==> src/rtl/enigma_block_serializer_if.sv <==
// Byte-stream interface carrying serialized cipher blocks downstream.
// The serializer drives data/valid/first/last; the consumer drives ready.
interface enigma_block_serializer_if;
    logic [7:0] out_data;
    logic       out_valid;
    logic       out_ready;
    logic       out_first;
    logic       out_last;

    modport master (
        output out_data,
        output out_valid,
        output out_first,
        output out_last,
        input  out_ready
    );

    modport slave (
        input  out_data,
        input  out_valid,
        input  out_first,
        input  out_last,
        output out_ready
    );
endinterface

==> src/rtl/enigma_block_serializer.sv <==
// Output-side serializer for the 16-byte cipher datapath. Captures a 4x4
// result block plus its mode tag and streams it as an optional header byte
// followed by 16 data bytes (w0..w3, x0..x3, y0..y3, z0..z3). An active and
// a pending slot let the next block be handed over while the current drains.
module enigma_block_serializer #(
    parameter bit         HEADER_EN = 1'b1,
    parameter logic [7:0] HDR_BASE  = 8'hA0
) (
    input  logic       clk,
    input  logic       rst,
    input  logic       load,
    input  logic       mode_in,
    input  logic [7:0] w0, w1, w2, w3,
    input  logic [7:0] x0, x1, x2, x3,
    input  logic [7:0] y0, y1, y2, y3,
    input  logic [7:0] z0, z1, z2, z3,
    output logic       load_rdy,
    output logic       busy,
    output logic       overflow,
    input  logic       clr_ovf,
    enigma_block_serializer_if.master strm
);

    typedef enum logic [1:0] {
        IDLE = 2'd0,
        HDR  = 2'd1,
        DATA = 2'd2
    } state_t;

    // A freshly activated block starts at its header, or straight at w0.
    localparam state_t START_ST = HEADER_EN ? HDR : DATA;

    // Byte index 0 is w0, index 15 is z3.
    logic [15:0][7:0] in_blk;
    assign in_blk = {z3, z2, z1, z0, y3, y2, y1, y0,
                     x3, x2, x1, x0, w3, w2, w1, w0};

    // Registered state
    state_t           state;
    logic [3:0]       cnt;
    logic [15:0][7:0] act_blk;
    logic             act_mode;
    logic [15:0][7:0] pend_blk;
    logic             pend_mode;
    logic             pend_full;

    // Next-state values
    state_t           nxt_state;
    logic [3:0]       nxt_cnt;
    logic [15:0][7:0] nxt_act_blk;
    logic             nxt_act_mode;
    logic [15:0][7:0] nxt_pend_blk;
    logic             nxt_pend_mode;
    logic             nxt_pend_full;
    logic [7:0]       nxt_data;
    logic             nxt_first;
    logic             nxt_last;
    logic             nxt_ovf;

    logic xfer;
    logic wrap;
    logic load_acc;
    logic load_drop;
    logic act_free;

    // Handshake events, slot bookkeeping and next output values.
    always_comb begin
        // NOTE: every signal written here gets a default first so that no
        // path leaves it unassigned, which would infer a latch.
        xfer          = strm.out_valid && strm.out_ready;
        wrap          = xfer && (state == DATA) && (cnt == 4'd15);
        load_acc      = load && load_rdy;
        load_drop     = load && !load_rdy;
        // Active slot is empty now, or empties on this edge with nothing
        // pending to take its place.
        act_free      = (state == IDLE) || (wrap && !pend_full);

        nxt_state     = state;
        nxt_cnt       = cnt;
        nxt_act_blk   = act_blk;
        nxt_act_mode  = act_mode;
        nxt_pend_blk  = pend_blk;
        nxt_pend_mode = pend_mode;
        nxt_pend_full = pend_full;

        case (state)
            IDLE: begin
                if (load_acc) begin
                    nxt_act_blk  = in_blk;
                    nxt_act_mode = mode_in;
                    nxt_state    = START_ST;
                    nxt_cnt      = 4'd0;
                end
            end
            HDR: begin
                if (xfer) begin
                    nxt_state = DATA;
                    nxt_cnt   = 4'd0;
                end
            end
            DATA: begin
                if (xfer) begin
                    if (cnt == 4'd15) begin
                        nxt_cnt = 4'd0;
                        if (pend_full) begin
                            // Promote pending without a bubble.
                            nxt_act_blk   = pend_blk;
                            nxt_act_mode  = pend_mode;
                            nxt_pend_full = 1'b0;
                            nxt_state     = START_ST;
                        end else if (load_acc) begin
                            // A load landing on the final byte goes straight
                            // to active so it is not stranded in pending.
                            nxt_act_blk  = in_blk;
                            nxt_act_mode = mode_in;
                            nxt_state    = START_ST;
                        end else begin
                            nxt_state = IDLE;
                        end
                    end else begin
                        nxt_cnt = cnt + 4'd1;
                    end
                end
            end
            default: begin
                nxt_state = IDLE;
                nxt_cnt   = 4'd0;
            end
        endcase

        if (load_acc && !act_free) begin
            nxt_pend_blk  = in_blk;
            nxt_pend_mode = mode_in;
            nxt_pend_full = 1'b1;
        end

        case (nxt_state)
            HDR:     nxt_data = HDR_BASE | {7'b0, nxt_act_mode};
            DATA:    nxt_data = nxt_act_blk[nxt_cnt];
            default: nxt_data = 8'h00;
        endcase
        nxt_first = (nxt_state == HDR) ||
                    ((nxt_state == DATA) && (nxt_cnt == 4'd0) && !HEADER_EN);
        nxt_last  = (nxt_state == DATA) && (nxt_cnt == 4'd15);

        // A new drop wins over a simultaneous clear.
        if (load_drop)
            nxt_ovf = 1'b1;
        else if (clr_ovf)
            nxt_ovf = 1'b0;
        else
            nxt_ovf = overflow;
    end

    // FSM, slot flags and registered stream outputs.
    always_ff @(posedge clk or posedge rst) begin
        // NOTE: non-blocking assignments so every register samples the
        // pre-edge values and all of them update together.
        if (rst) begin
            state          <= IDLE;
            cnt            <= 4'd0;
            pend_full      <= 1'b0;
            load_rdy       <= 1'b1;
            busy           <= 1'b0;
            overflow       <= 1'b0;
            strm.out_valid <= 1'b0;
            strm.out_data  <= 8'h00;
            strm.out_first <= 1'b0;
            strm.out_last  <= 1'b0;
        end else begin
            state          <= nxt_state;
            cnt            <= nxt_cnt;
            pend_full      <= nxt_pend_full;
            load_rdy       <= !nxt_pend_full;
            busy           <= (nxt_state != IDLE);
            overflow       <= nxt_ovf;
            strm.out_valid <= (nxt_state != IDLE);
            strm.out_data  <= nxt_data;
            strm.out_first <= nxt_first;
            strm.out_last  <= nxt_last;
        end
    end

    // Block payload storage for both slots.
    always_ff @(posedge clk) begin
        // NOTE: payload storage is deliberately not reset; it is only ever
        // read while the FSM or the pending flag marks the slot occupied.
        act_blk   <= nxt_act_blk;
        act_mode  <= nxt_act_mode;
        pend_blk  <= nxt_pend_blk;
        pend_mode <= nxt_pend_mode;
    end

endmodule

==> src/flat_wrapper.sv <==
// flat-port wrapper written by rule: the top's interface ports become plain ports
module enigma_block_serializer_flat 
#(
    parameter bit         HEADER_EN = 1'b1,
    parameter logic [7:0] HDR_BASE  = 8'hA0
)
  (clk, rst, load, mode_in, w0, w1, w2, w3, x0, x1, x2, x3, y0, y1, y2, y3, z0, z1, z2, z3, load_rdy, busy, overflow, clr_ovf, strm_out_data, strm_out_valid, strm_out_first, strm_out_last, strm_out_ready);
  enigma_block_serializer_if strm_i ();
  input  logic clk;
  input  logic rst;
  input  logic load;
  input  logic mode_in;
  input  logic [7:0] w0;
  input  logic [7:0] w1;
  input  logic [7:0] w2;
  input  logic [7:0] w3;
  input  logic [7:0] x0;
  input  logic [7:0] x1;
  input  logic [7:0] x2;
  input  logic [7:0] x3;
  input  logic [7:0] y0;
  input  logic [7:0] y1;
  input  logic [7:0] y2;
  input  logic [7:0] y3;
  input  logic [7:0] z0;
  input  logic [7:0] z1;
  input  logic [7:0] z2;
  input  logic [7:0] z3;
  output logic load_rdy;
  output logic busy;
  output logic overflow;
  input  logic clr_ovf;
  output wire logic [$bits(strm_i.out_data)-1:0] strm_out_data;
  output wire logic [$bits(strm_i.out_valid)-1:0] strm_out_valid;
  output wire logic [$bits(strm_i.out_first)-1:0] strm_out_first;
  output wire logic [$bits(strm_i.out_last)-1:0] strm_out_last;
  input wire logic [$bits(strm_i.out_ready)-1:0] strm_out_ready;
  assign strm_out_data = strm_i.out_data;
  assign strm_out_valid = strm_i.out_valid;
  assign strm_out_first = strm_i.out_first;
  assign strm_out_last = strm_i.out_last;
  assign strm_i.out_ready = strm_out_ready;
  enigma_block_serializer #(.HEADER_EN(HEADER_EN), .HDR_BASE(HDR_BASE)) u_core (.clk(clk), .rst(rst), .load(load), .mode_in(mode_in), .w0(w0), .w1(w1), .w2(w2), .w3(w3), .x0(x0), .x1(x1), .x2(x2), .x3(x3), .y0(y0), .y1(y1), .y2(y2), .y3(y3), .z0(z0), .z1(z1), .z2(z2), .z3(z3), .load_rdy(load_rdy), .busy(busy), .overflow(overflow), .clr_ovf(clr_ovf), .strm(strm_i));
endmodule
==> config.mk <==
export PLATFORM = ihp-sg13g2
export DESIGN_NAME = enigma_block_serializer_flat
export DESIGN_NICKNAME = d
export VERILOG_FILES = /design/src/rtl/enigma_block_serializer_if.sv /design/src/rtl/enigma_block_serializer.sv /design/src/flat_wrapper.sv
export SDC_FILE = /design/constraint.sdc
export NUM_CORES = 1
export LEC_CHECK = 0
export CORE_UTILIZATION = 45
export CTS_CLUSTER_DIAMETER = 60
export DETAILED_ROUTE_END_ITERATION = 6
export DONT_BUFFER_PORTS = 1
export GPL_ROUTABILITY_DRIVEN = 0
export GPL_TIMING_DRIVEN = 0
export MAX_ROUTING_LAYER = Metal4
export PLACE_DENSITY_LB_ADDON = 0.1
export SETUP_SLACK_MARGIN = 0.2
export SLEW_MARGIN = 10
export SYNTH_ARGS = -nofsm -noshare
export SYNTH_HDL_FRONTEND = slang
export SYNTH_SLANG_ARGS = --single-unit
==> constraint.sdc <==
create_clock -name clk -period 2.7 [get_ports clk]
set_input_delay 0.405 -clock clk [delete_from_list [all_inputs] [get_ports clk]]
set_output_delay 0.405 -clock clk [all_outputs]
set_load 0.02 [all_outputs]
==> summary.txt, run 1 <==
Power and ir drop
  • P_leak: about 1500 nW
  • PwrDens: about 620 nW/µm²
  • VDD IR max: about 8.5 mV

Placement
  • Hpwl dp: 41.5 mm
  • Placed inst area: roughly 25000 µm²
  • Port bufs: 0

Logic synthesis
  • Synth unique cells: 29
  • Post-synth top area cell: dfrbpq_1
  • Synth cell count leaders: 277 x dfrbpq_1, 250 x nand2_1, 139 x a22oi_1
  • Top cells by area, synth: dfrbpq_1 61%, mux2_1 11%, nand2_1 8.1%
  • Top-count cell post-synth: dfrbpq_1
  • Post-Syn Area per Cell: roughly 22 µm²
  • Sequential area share after synthesis: about 61%
  • Most used DFF post-synth: dfrbpq_1
  • Synthesized area: between 20000 and 25000 µm²
  • Seq cells post-synth: ~280
  • Ys Warns: 1
  • Synth top area share: 60.6%
  • Mapped Cells: 1033

Detailed routing
  • Via count: around 8600
  • Drc violations: 0
  • Routed wire per std cell: between 30 and 40 µm
  • Final wirelength: ~52 mm
  • 1st-iter DRT viols: 403
  • Drt pass-1 iters: 4
  • Vias/cell: around 6.1
  • DRT antenna net count: 0

Cells and area
  • Area of the multi-input gates: approximately 8000 µm²
  • N_diodes: 0
  • Final instance area: approximately 27000 µm²
  • P&R area growth vs syn: 20.6%
  • Register area: roughly 14000 µm²
  • Layout Utilization: around 55%
  • Share of layout cells above drive strength 1: under 10%
  • Fillcell total: around 2600
  • Fin nets: roughly 1500

Setup path
  • Most Frequent Cell on Critical Path: buf_2
  • Crit-path leading delay family: buffers and inverters
  • Crit path arrival time: roughly 2500 ps
  • Crit-path cells: buf_2 -> nand2b_1 -> nor4_1 -> buf_2 -> buf_2 -> buf_8 -> buf_2 -> buf_2 -> buf_2 -> a22oi_1 -> nand3_1 -> nand4_1 -> a22oi_1 -> a21o_1
  • Setup Crit Path Kind: reg2reg
  • Critical Path Sink Type: flip-flop
  • Reg2reg path depth: 14
  • Reg2reg end: u_core.strm.out_data[0]
  • Critical Path Fanout Max: 8
  • Bufs and invs on worst path: 7
  • R2R Setup Slk: 340 ps
  • RR Startpoint: u_core.state[0]
  • WP data required: between 2000 and 3000 ps
  • Critical path's slowest cell: dfrbpq_1
  • Crit path largest cell delay: approximately 220 ps
  • Startpoint types: flip-flop

Global routing
  • Largest net degree at the start of global routing: 11
  • First-pass GRT wire length: ~74 mm
  • GR Overflow Total: 0
  • All-Layer GR Usage: between 10 and 15%
  • Vias in the first global route: 9038
  • Initial antenna violation count: 0

CTS
  • Worst-path clk slew: about 20 ps
  • Worst-skew pair later-pin latency: 310 ps
  • Clock tree from TritonCTS: done
  • CTS buffer count: 48
  • Cts hold-fix bufs: 0
  • Clk buf depth: 3
  • Clock Sinks: between 200 and 300
  • CTS H-Tree Depth: 3
  • Root buffer cell: buf_8

Run
  • Max_cap viols: 0

Status
  • Status: completed

Timing
  • Unrepaired setup endpoints after global routing: no
  • Fin crit period: 2360 ps
  • Fin crit share: between 80% and 90%
  • Final Setup Violations: 0
  • Clock Skew: 9.33 ps
  • Max frequency: around 420 MHz
  • Fin Hold WS: between 200 and 250 ps
  • Slew @ Worst Pin: approximately 470 ps
  • Max-slew violation count: 0
  • Max-fanout violation count: 0
  • Final hold violations: 0
  • Max_slew headroom: between 80% and 90%

Floorplan
  • FP Rows: 58
  • Die Wd: ~260 µm
  • Initial Util: about 46%
  • Core Region: just under 50000 µm²
  • Area of the die: between 60000 and 70000 µm²
  • Number of placed I/O pins: about 150
  • TAP cells: 0
  • Die Y: approximately 260 µm

Worst hold path
  • Worst Hold End: u_core.overflow
  • Hold path depth: 2
  • Worst hold path class: in2reg
  • Worst Hold Launch: load
[cells in the final DEF (no fill, tap or decap), types with 13 or more instances in the layout]
cell type    n
nor2_1      13
tiehi      258
buf_8       19
mux4_1      26
buf_1       71
and2_1      15
a22oi_1    139
dfrbpq_1   276
nand2_1    250
buf_16      41
mux2_1     135
nand3_1     15
inv_1       27
buf_2       50
buf_4       15
[sequential cells by signal, indices dropped and copies added, names as in the netlist]
signal	count
u_core.pend_mode	1
u_core.busy	1
u_core.overflow	1
u_core.strm.out_data	8
u_core.act_blk	128
u_core.state	2
u_core.load_rdy	1
u_core.pend_blk	128
u_core.act_mode	1
u_core.cnt	4
u_core.pend_full	1
u_core.strm.out_last	1
[area by class of cell]
| type | count | area share, % |
|---|---|---|
| sequential | 277 | 50.3 |
| multi-input combinational | 657 | 29.0 |
| clock buffer | 52 | 7.85 |
| tie | 258 | 6.94 |
| buffer | 76 | 3.17 |
| timing repair buffer | 68 | 1.93 |
| inverter | 22 | 0.450 |
| clock inverter | 14 | 0.350 |
[what timing repair did]
| action | CTS | global route |
|---|---|---|
| gates resized for setup | 9 | 7 |
| setup endpoints to repair | 7 | 14 |
| setup buffers | 0 | 0 |
| pin swaps | 0 | 1 |
[where the power goes]
group | switching (mW) | internal [mW]
Combinational | 2.03 | 1.99
Clock | 1.30 | 2.52
Sequential | 0.525 | 8.25
[routing by layer]
metal	vias up	routed length (µm)	GRT usage, %
Metal1	4435	-	-
Metal3	139	24100	17.0
Metal4	0	1050	0.104
Metal2	4047	27200	24.4
Metal5	-	0	-
[per-stage QoR]
step	setup TNS (ps)	power [mW]	setup WS (ps)	std cells
finish	0	16.6	343	1424
detailed placement	-104	12.8	-104	1357
global placement	0	12.5	583	1290
CTS	0	16.7	203	1423
global route	0	17.3	202	1424
floorplan	0	11.5	1000	1290
[cell families after synthesis]
| kind of cell | count (synthesis) | share of synthesized area (%) |
|---|---|---|
| flops | 277 | 60.6 |
| buf+inv | 98 | 4.36 |
| xor+xnor | 2 | 0.130 |
| simple gates | 327 | 11.3 |
| other cells | 1 | 0.0324 |
| mux | 161 | 15.4 |
| compound gates | 167 | 8.21 |
[worst max-delay path by stage]
stage	start	cells past startpoint	slack, ps	end
floorplan	strm_out_ready	11	1000	u_core.strm.out_data[5]
global placement	strm_out_ready	11	580	u_core.strm.out_data[0]
detailed placement	strm_out_ready	15	-100	u_core.strm.out_data[0]
CTS	u_core.busy	15	200	u_core.strm.out_data[0]
global route	u_core.busy	15	200	u_core.strm.out_data[4]
finish	u_core.state[0]	14	340	u_core.strm.out_data[0]
Note: power is estimated with default switching activity, not from simulation.
==> run 2: changes to the inputs <==
--- a/config.mk
+++ b/config.mk
@@ -5,6 +5,8 @@
 export SDC_FILE = /design/constraint.sdc
 export NUM_CORES = 1
 export LEC_CHECK = 0
+export CELL_PAD_IN_SITES_DETAIL_PLACEMENT = 1
+export CELL_PAD_IN_SITES_GLOBAL_PLACEMENT = 1
 export CORE_UTILIZATION = 45
 export CTS_CLUSTER_DIAMETER = 60
 export DETAILED_ROUTE_END_ITERATION = 6
==> constraint.sdc (replaced) <==
create_clock -name clk -period 2.8 [get_ports clk]
set_input_delay 0.42 -clock clk [delete_from_list [all_inputs] [get_ports clk]]
set_output_delay 0.42 -clock clk [all_outputs]
set_load 0.02 [all_outputs]
==> run 2 against run 1 <==
  * Global-route usage increased by 0.90 points
  * Clock power down 6.0%
  * Via count is 0.56% higher
  * Flip-flop and latch count stayed put
  * Sequential power shrank 3.4%
  * Worst hold slack improved by 19 ps
  * Clock skew barely moved
  * Critical endpoint unchanged
  * Largest cell class unchanged
  * Largest power group unchanged
==> summary.txt, run 2 (synthesis gave the netlist of run 1 again) <==
Status
  • Status: completed

Setup path
  • Startpoint types: flip-flop
  • WP data required: 2980 ps (+100 ps)
  • Crit path arrival time: 2610 ps (+70 ps)
  • Reg2reg path depth: 15 (+1)
  • Critical Path Fanout Max: 8 (unchanged)
  • Setup Crit Path Kind: reg2reg
  • Critical Path Sink Type: flip-flop

Placement
  • Port bufs: 0 (unchanged)
  • Hpwl dp: 44.4 mm (+7.0%)
  • Placed inst area: 24700 µm² (about the same)

CTS
  • CTS buffer count: 47 (-2.1%)
  • Clock Sinks: 277 (unchanged)
  • Worst-skew pair later-pin latency: 310 ps (about the same)
  • Clock tree from TritonCTS: done
  • Clk buf depth: 3 (unchanged)
  • Root buffer cell: buf_8
  • Worst-path clk slew: 20 ps (about the same)
  • CTS H-Tree Depth: 3 (unchanged)

Power and ir drop
  • PwrDens: 595 nW/µm² (-3.3%)
  • P_leak: 1430 nW (-7.1%)
  • VDD IR max: 11.5 mV (+35%)
  • Power Total: 16.0 mW (-3.5%)

Worst hold path
  • Hold path depth: 2 (unchanged)
  • Worst hold path class: in2reg

Cells and area
  • P&R area growth vs syn: 20.3%
  • Fillcell total: 2953 (+14%)
  • Area of the multi-input gates: 7830 µm² (unchanged)
  • Most common cell after layout, fill and taps aside: dfrbpq_1
  • N_diodes: 0 (unchanged)
  • Final instance area: 26900 µm² (-0.22%)
  • Most frequent cells in the layout: 277 x dfrbpq_1, 258 x tiehi, 250 x nand2_1
  • Fin nets: 1544 (+0.13%)
  • Register area: 13600 µm² (about the same)
  • Share of layout cells above drive strength 1: 8.78% (-0.77 points)
  • Largest registers: u_core.act_blk: 128 flops, u_core.pend_blk: 128 flops, u_core.strm.out_data: 8 flops

Timing
  • Final TNS setup: 0 ps (unchanged)
  • Max_slew headroom: 80.3% (-1.1 points)
  • Max frequency: 412 MHz (-2.9%)
  • Clock Skew: 9.47 ps (+0.135 ps)
  • Max-slew violation count: 0 (unchanged)
  • Final hold violations: 0 (unchanged)
  • Final Setup Violations: 0 (unchanged)
  • Fin crit share: 86.7% (-0.63 points)
  • Slew @ Worst Pin: 494 ps (+26.6 ps)
  • Fin crit period: 2430 ps (+69.8 ps)
  • Max-fanout violation count: 0 (unchanged)
  • Unrepaired setup endpoints after global routing: yes

Global routing
  • Largest net degree at the start of global routing: 11 (unchanged)
  • GR Overflow Total: 0 (unchanged)
  • All-Layer GR Usage: 15.0% (+0.90 points)
  • Initial antenna violation count: 0 (unchanged)
  • Vias in the first global route: 9272 (+2.6%)
  • First-pass GRT wire length: 78.9 mm (+6.5%)

Detailed routing
  • DRT antenna net count: 0 (unchanged)
  • Drt pass-1 iters: 4 (unchanged)
  • 1st-iter DRT viols: 492 (+22%)
  • Routed wire per std cell: 38.8 µm (+5.7%)
  • Via count: 8669 (+0.56%)
  • Vias/cell: 6.09 (+0.63%)
  • Drc violations: 0 (unchanged)
  • Final wirelength: 55.3 mm (+5.6%)

Floorplan
  • Initial Util: 45.8% (unchanged)
  • Number of placed I/O pins: 148 (unchanged)
  • Die Y: 258 µm (unchanged)
  • Core Region: 48800 µm² (unchanged)
  • FP Rows: 58 (unchanged)
  • Die Wd: 258 µm (unchanged)
  • Area of the die: 66600 µm² (unchanged)
  • TAP cells: 0 (unchanged)

Run
  • Max_cap viols: 0 (unchanged)
## run 2: final cells by class
cell class	instances	share of cell area, %
sequential	277	50.4
multi-input combinational	657	29.1
clock buffer	51	7.70
tie	258	6.95
buffer	76	3.17
timing repair buffer	71	1.98
inverter	22	0.451
clock inverter	11	0.263
## run 2: path summary, 6_finish.rpt
| path | slack, ps | start | end |
|---|---|---|---|
| worst max register to register | 370 | u_core.busy | u_core.strm.out_data[0] |
| min in group asynchronous | 540 | rst | u_core.strm.out_data[4] |
| worst min-delay path | 230 | x1[7] | u_core.act_blk[47] |
| max in group asynchronous | 1800 | rst | u_core.strm.out_data[5] |
| worst min register to register | 290 | u_core.act_blk[0] | u_core.act_blk[0] |
| worst max-delay path | 370 | u_core.busy | u_core.strm.out_data[0] |
## run 2: power by group
part	internal, mW	switching, mW	total [mW]
sequential	7.95	0.521	8.47
clock	2.37	1.22	3.59
combinational	1.92	2.04	3.96
total	12.2	3.78	16.0
## run 2: critical path, cell delays in order, from the launching register on
cell      delay (ps)
dfrbpq_1         270
nand4_1          150
buf_4            120
o21ai_1          120
and2_1           140
buf_8             90
buf_2            170
buf_8            120
buf_1            230
buf_2            160
buf_2            170
a22oi_1           90
nand2_1           80
a21oi_1           70
a221oi_1         170
a21o_1           160
## run 2: timing repair
item,4_1_cts,5_1_grt
hold endpoints to repair,0,0
hold buffers,0,0
setup endpoints to repair,4,16
setup buffers,0,2
pin swaps,0,1
resized for setup,3,7
## run 2: per-stage QoR
stage / util, % / hold WS (ps) / setup slack [ps] / std cells
2_1_floorplan: - / 268 / 1090 / 1290
3_3_place_gp: 49.7 / 280 / 623 / 1290
3_5_place_dp: 50.7 / 285 / 29.9 / 1358
4_1_cts: 55.1 / 202 / 174 / 1420
5_1_grt: 55.2 / 191 / 154 / 1423
6_report: 55.2 / 233 / 373 / 1423
## run 2: per-layer routing
| layer | wire (µm) | part of all wire [%] | vias up | global-route usage (%) |
|---|---|---|---|---|
| Metal1 | - | - | 4444 | - |
| Metal2 | 30200 | 55 | 4074 | 27.7 |
| Metal3 | 23800 | 43 | 151 | 16.8 |
| Metal4 | 1270 | 2.3 | 0 | 0.117 |
| Metal5 | 0 | 0 | - | - |
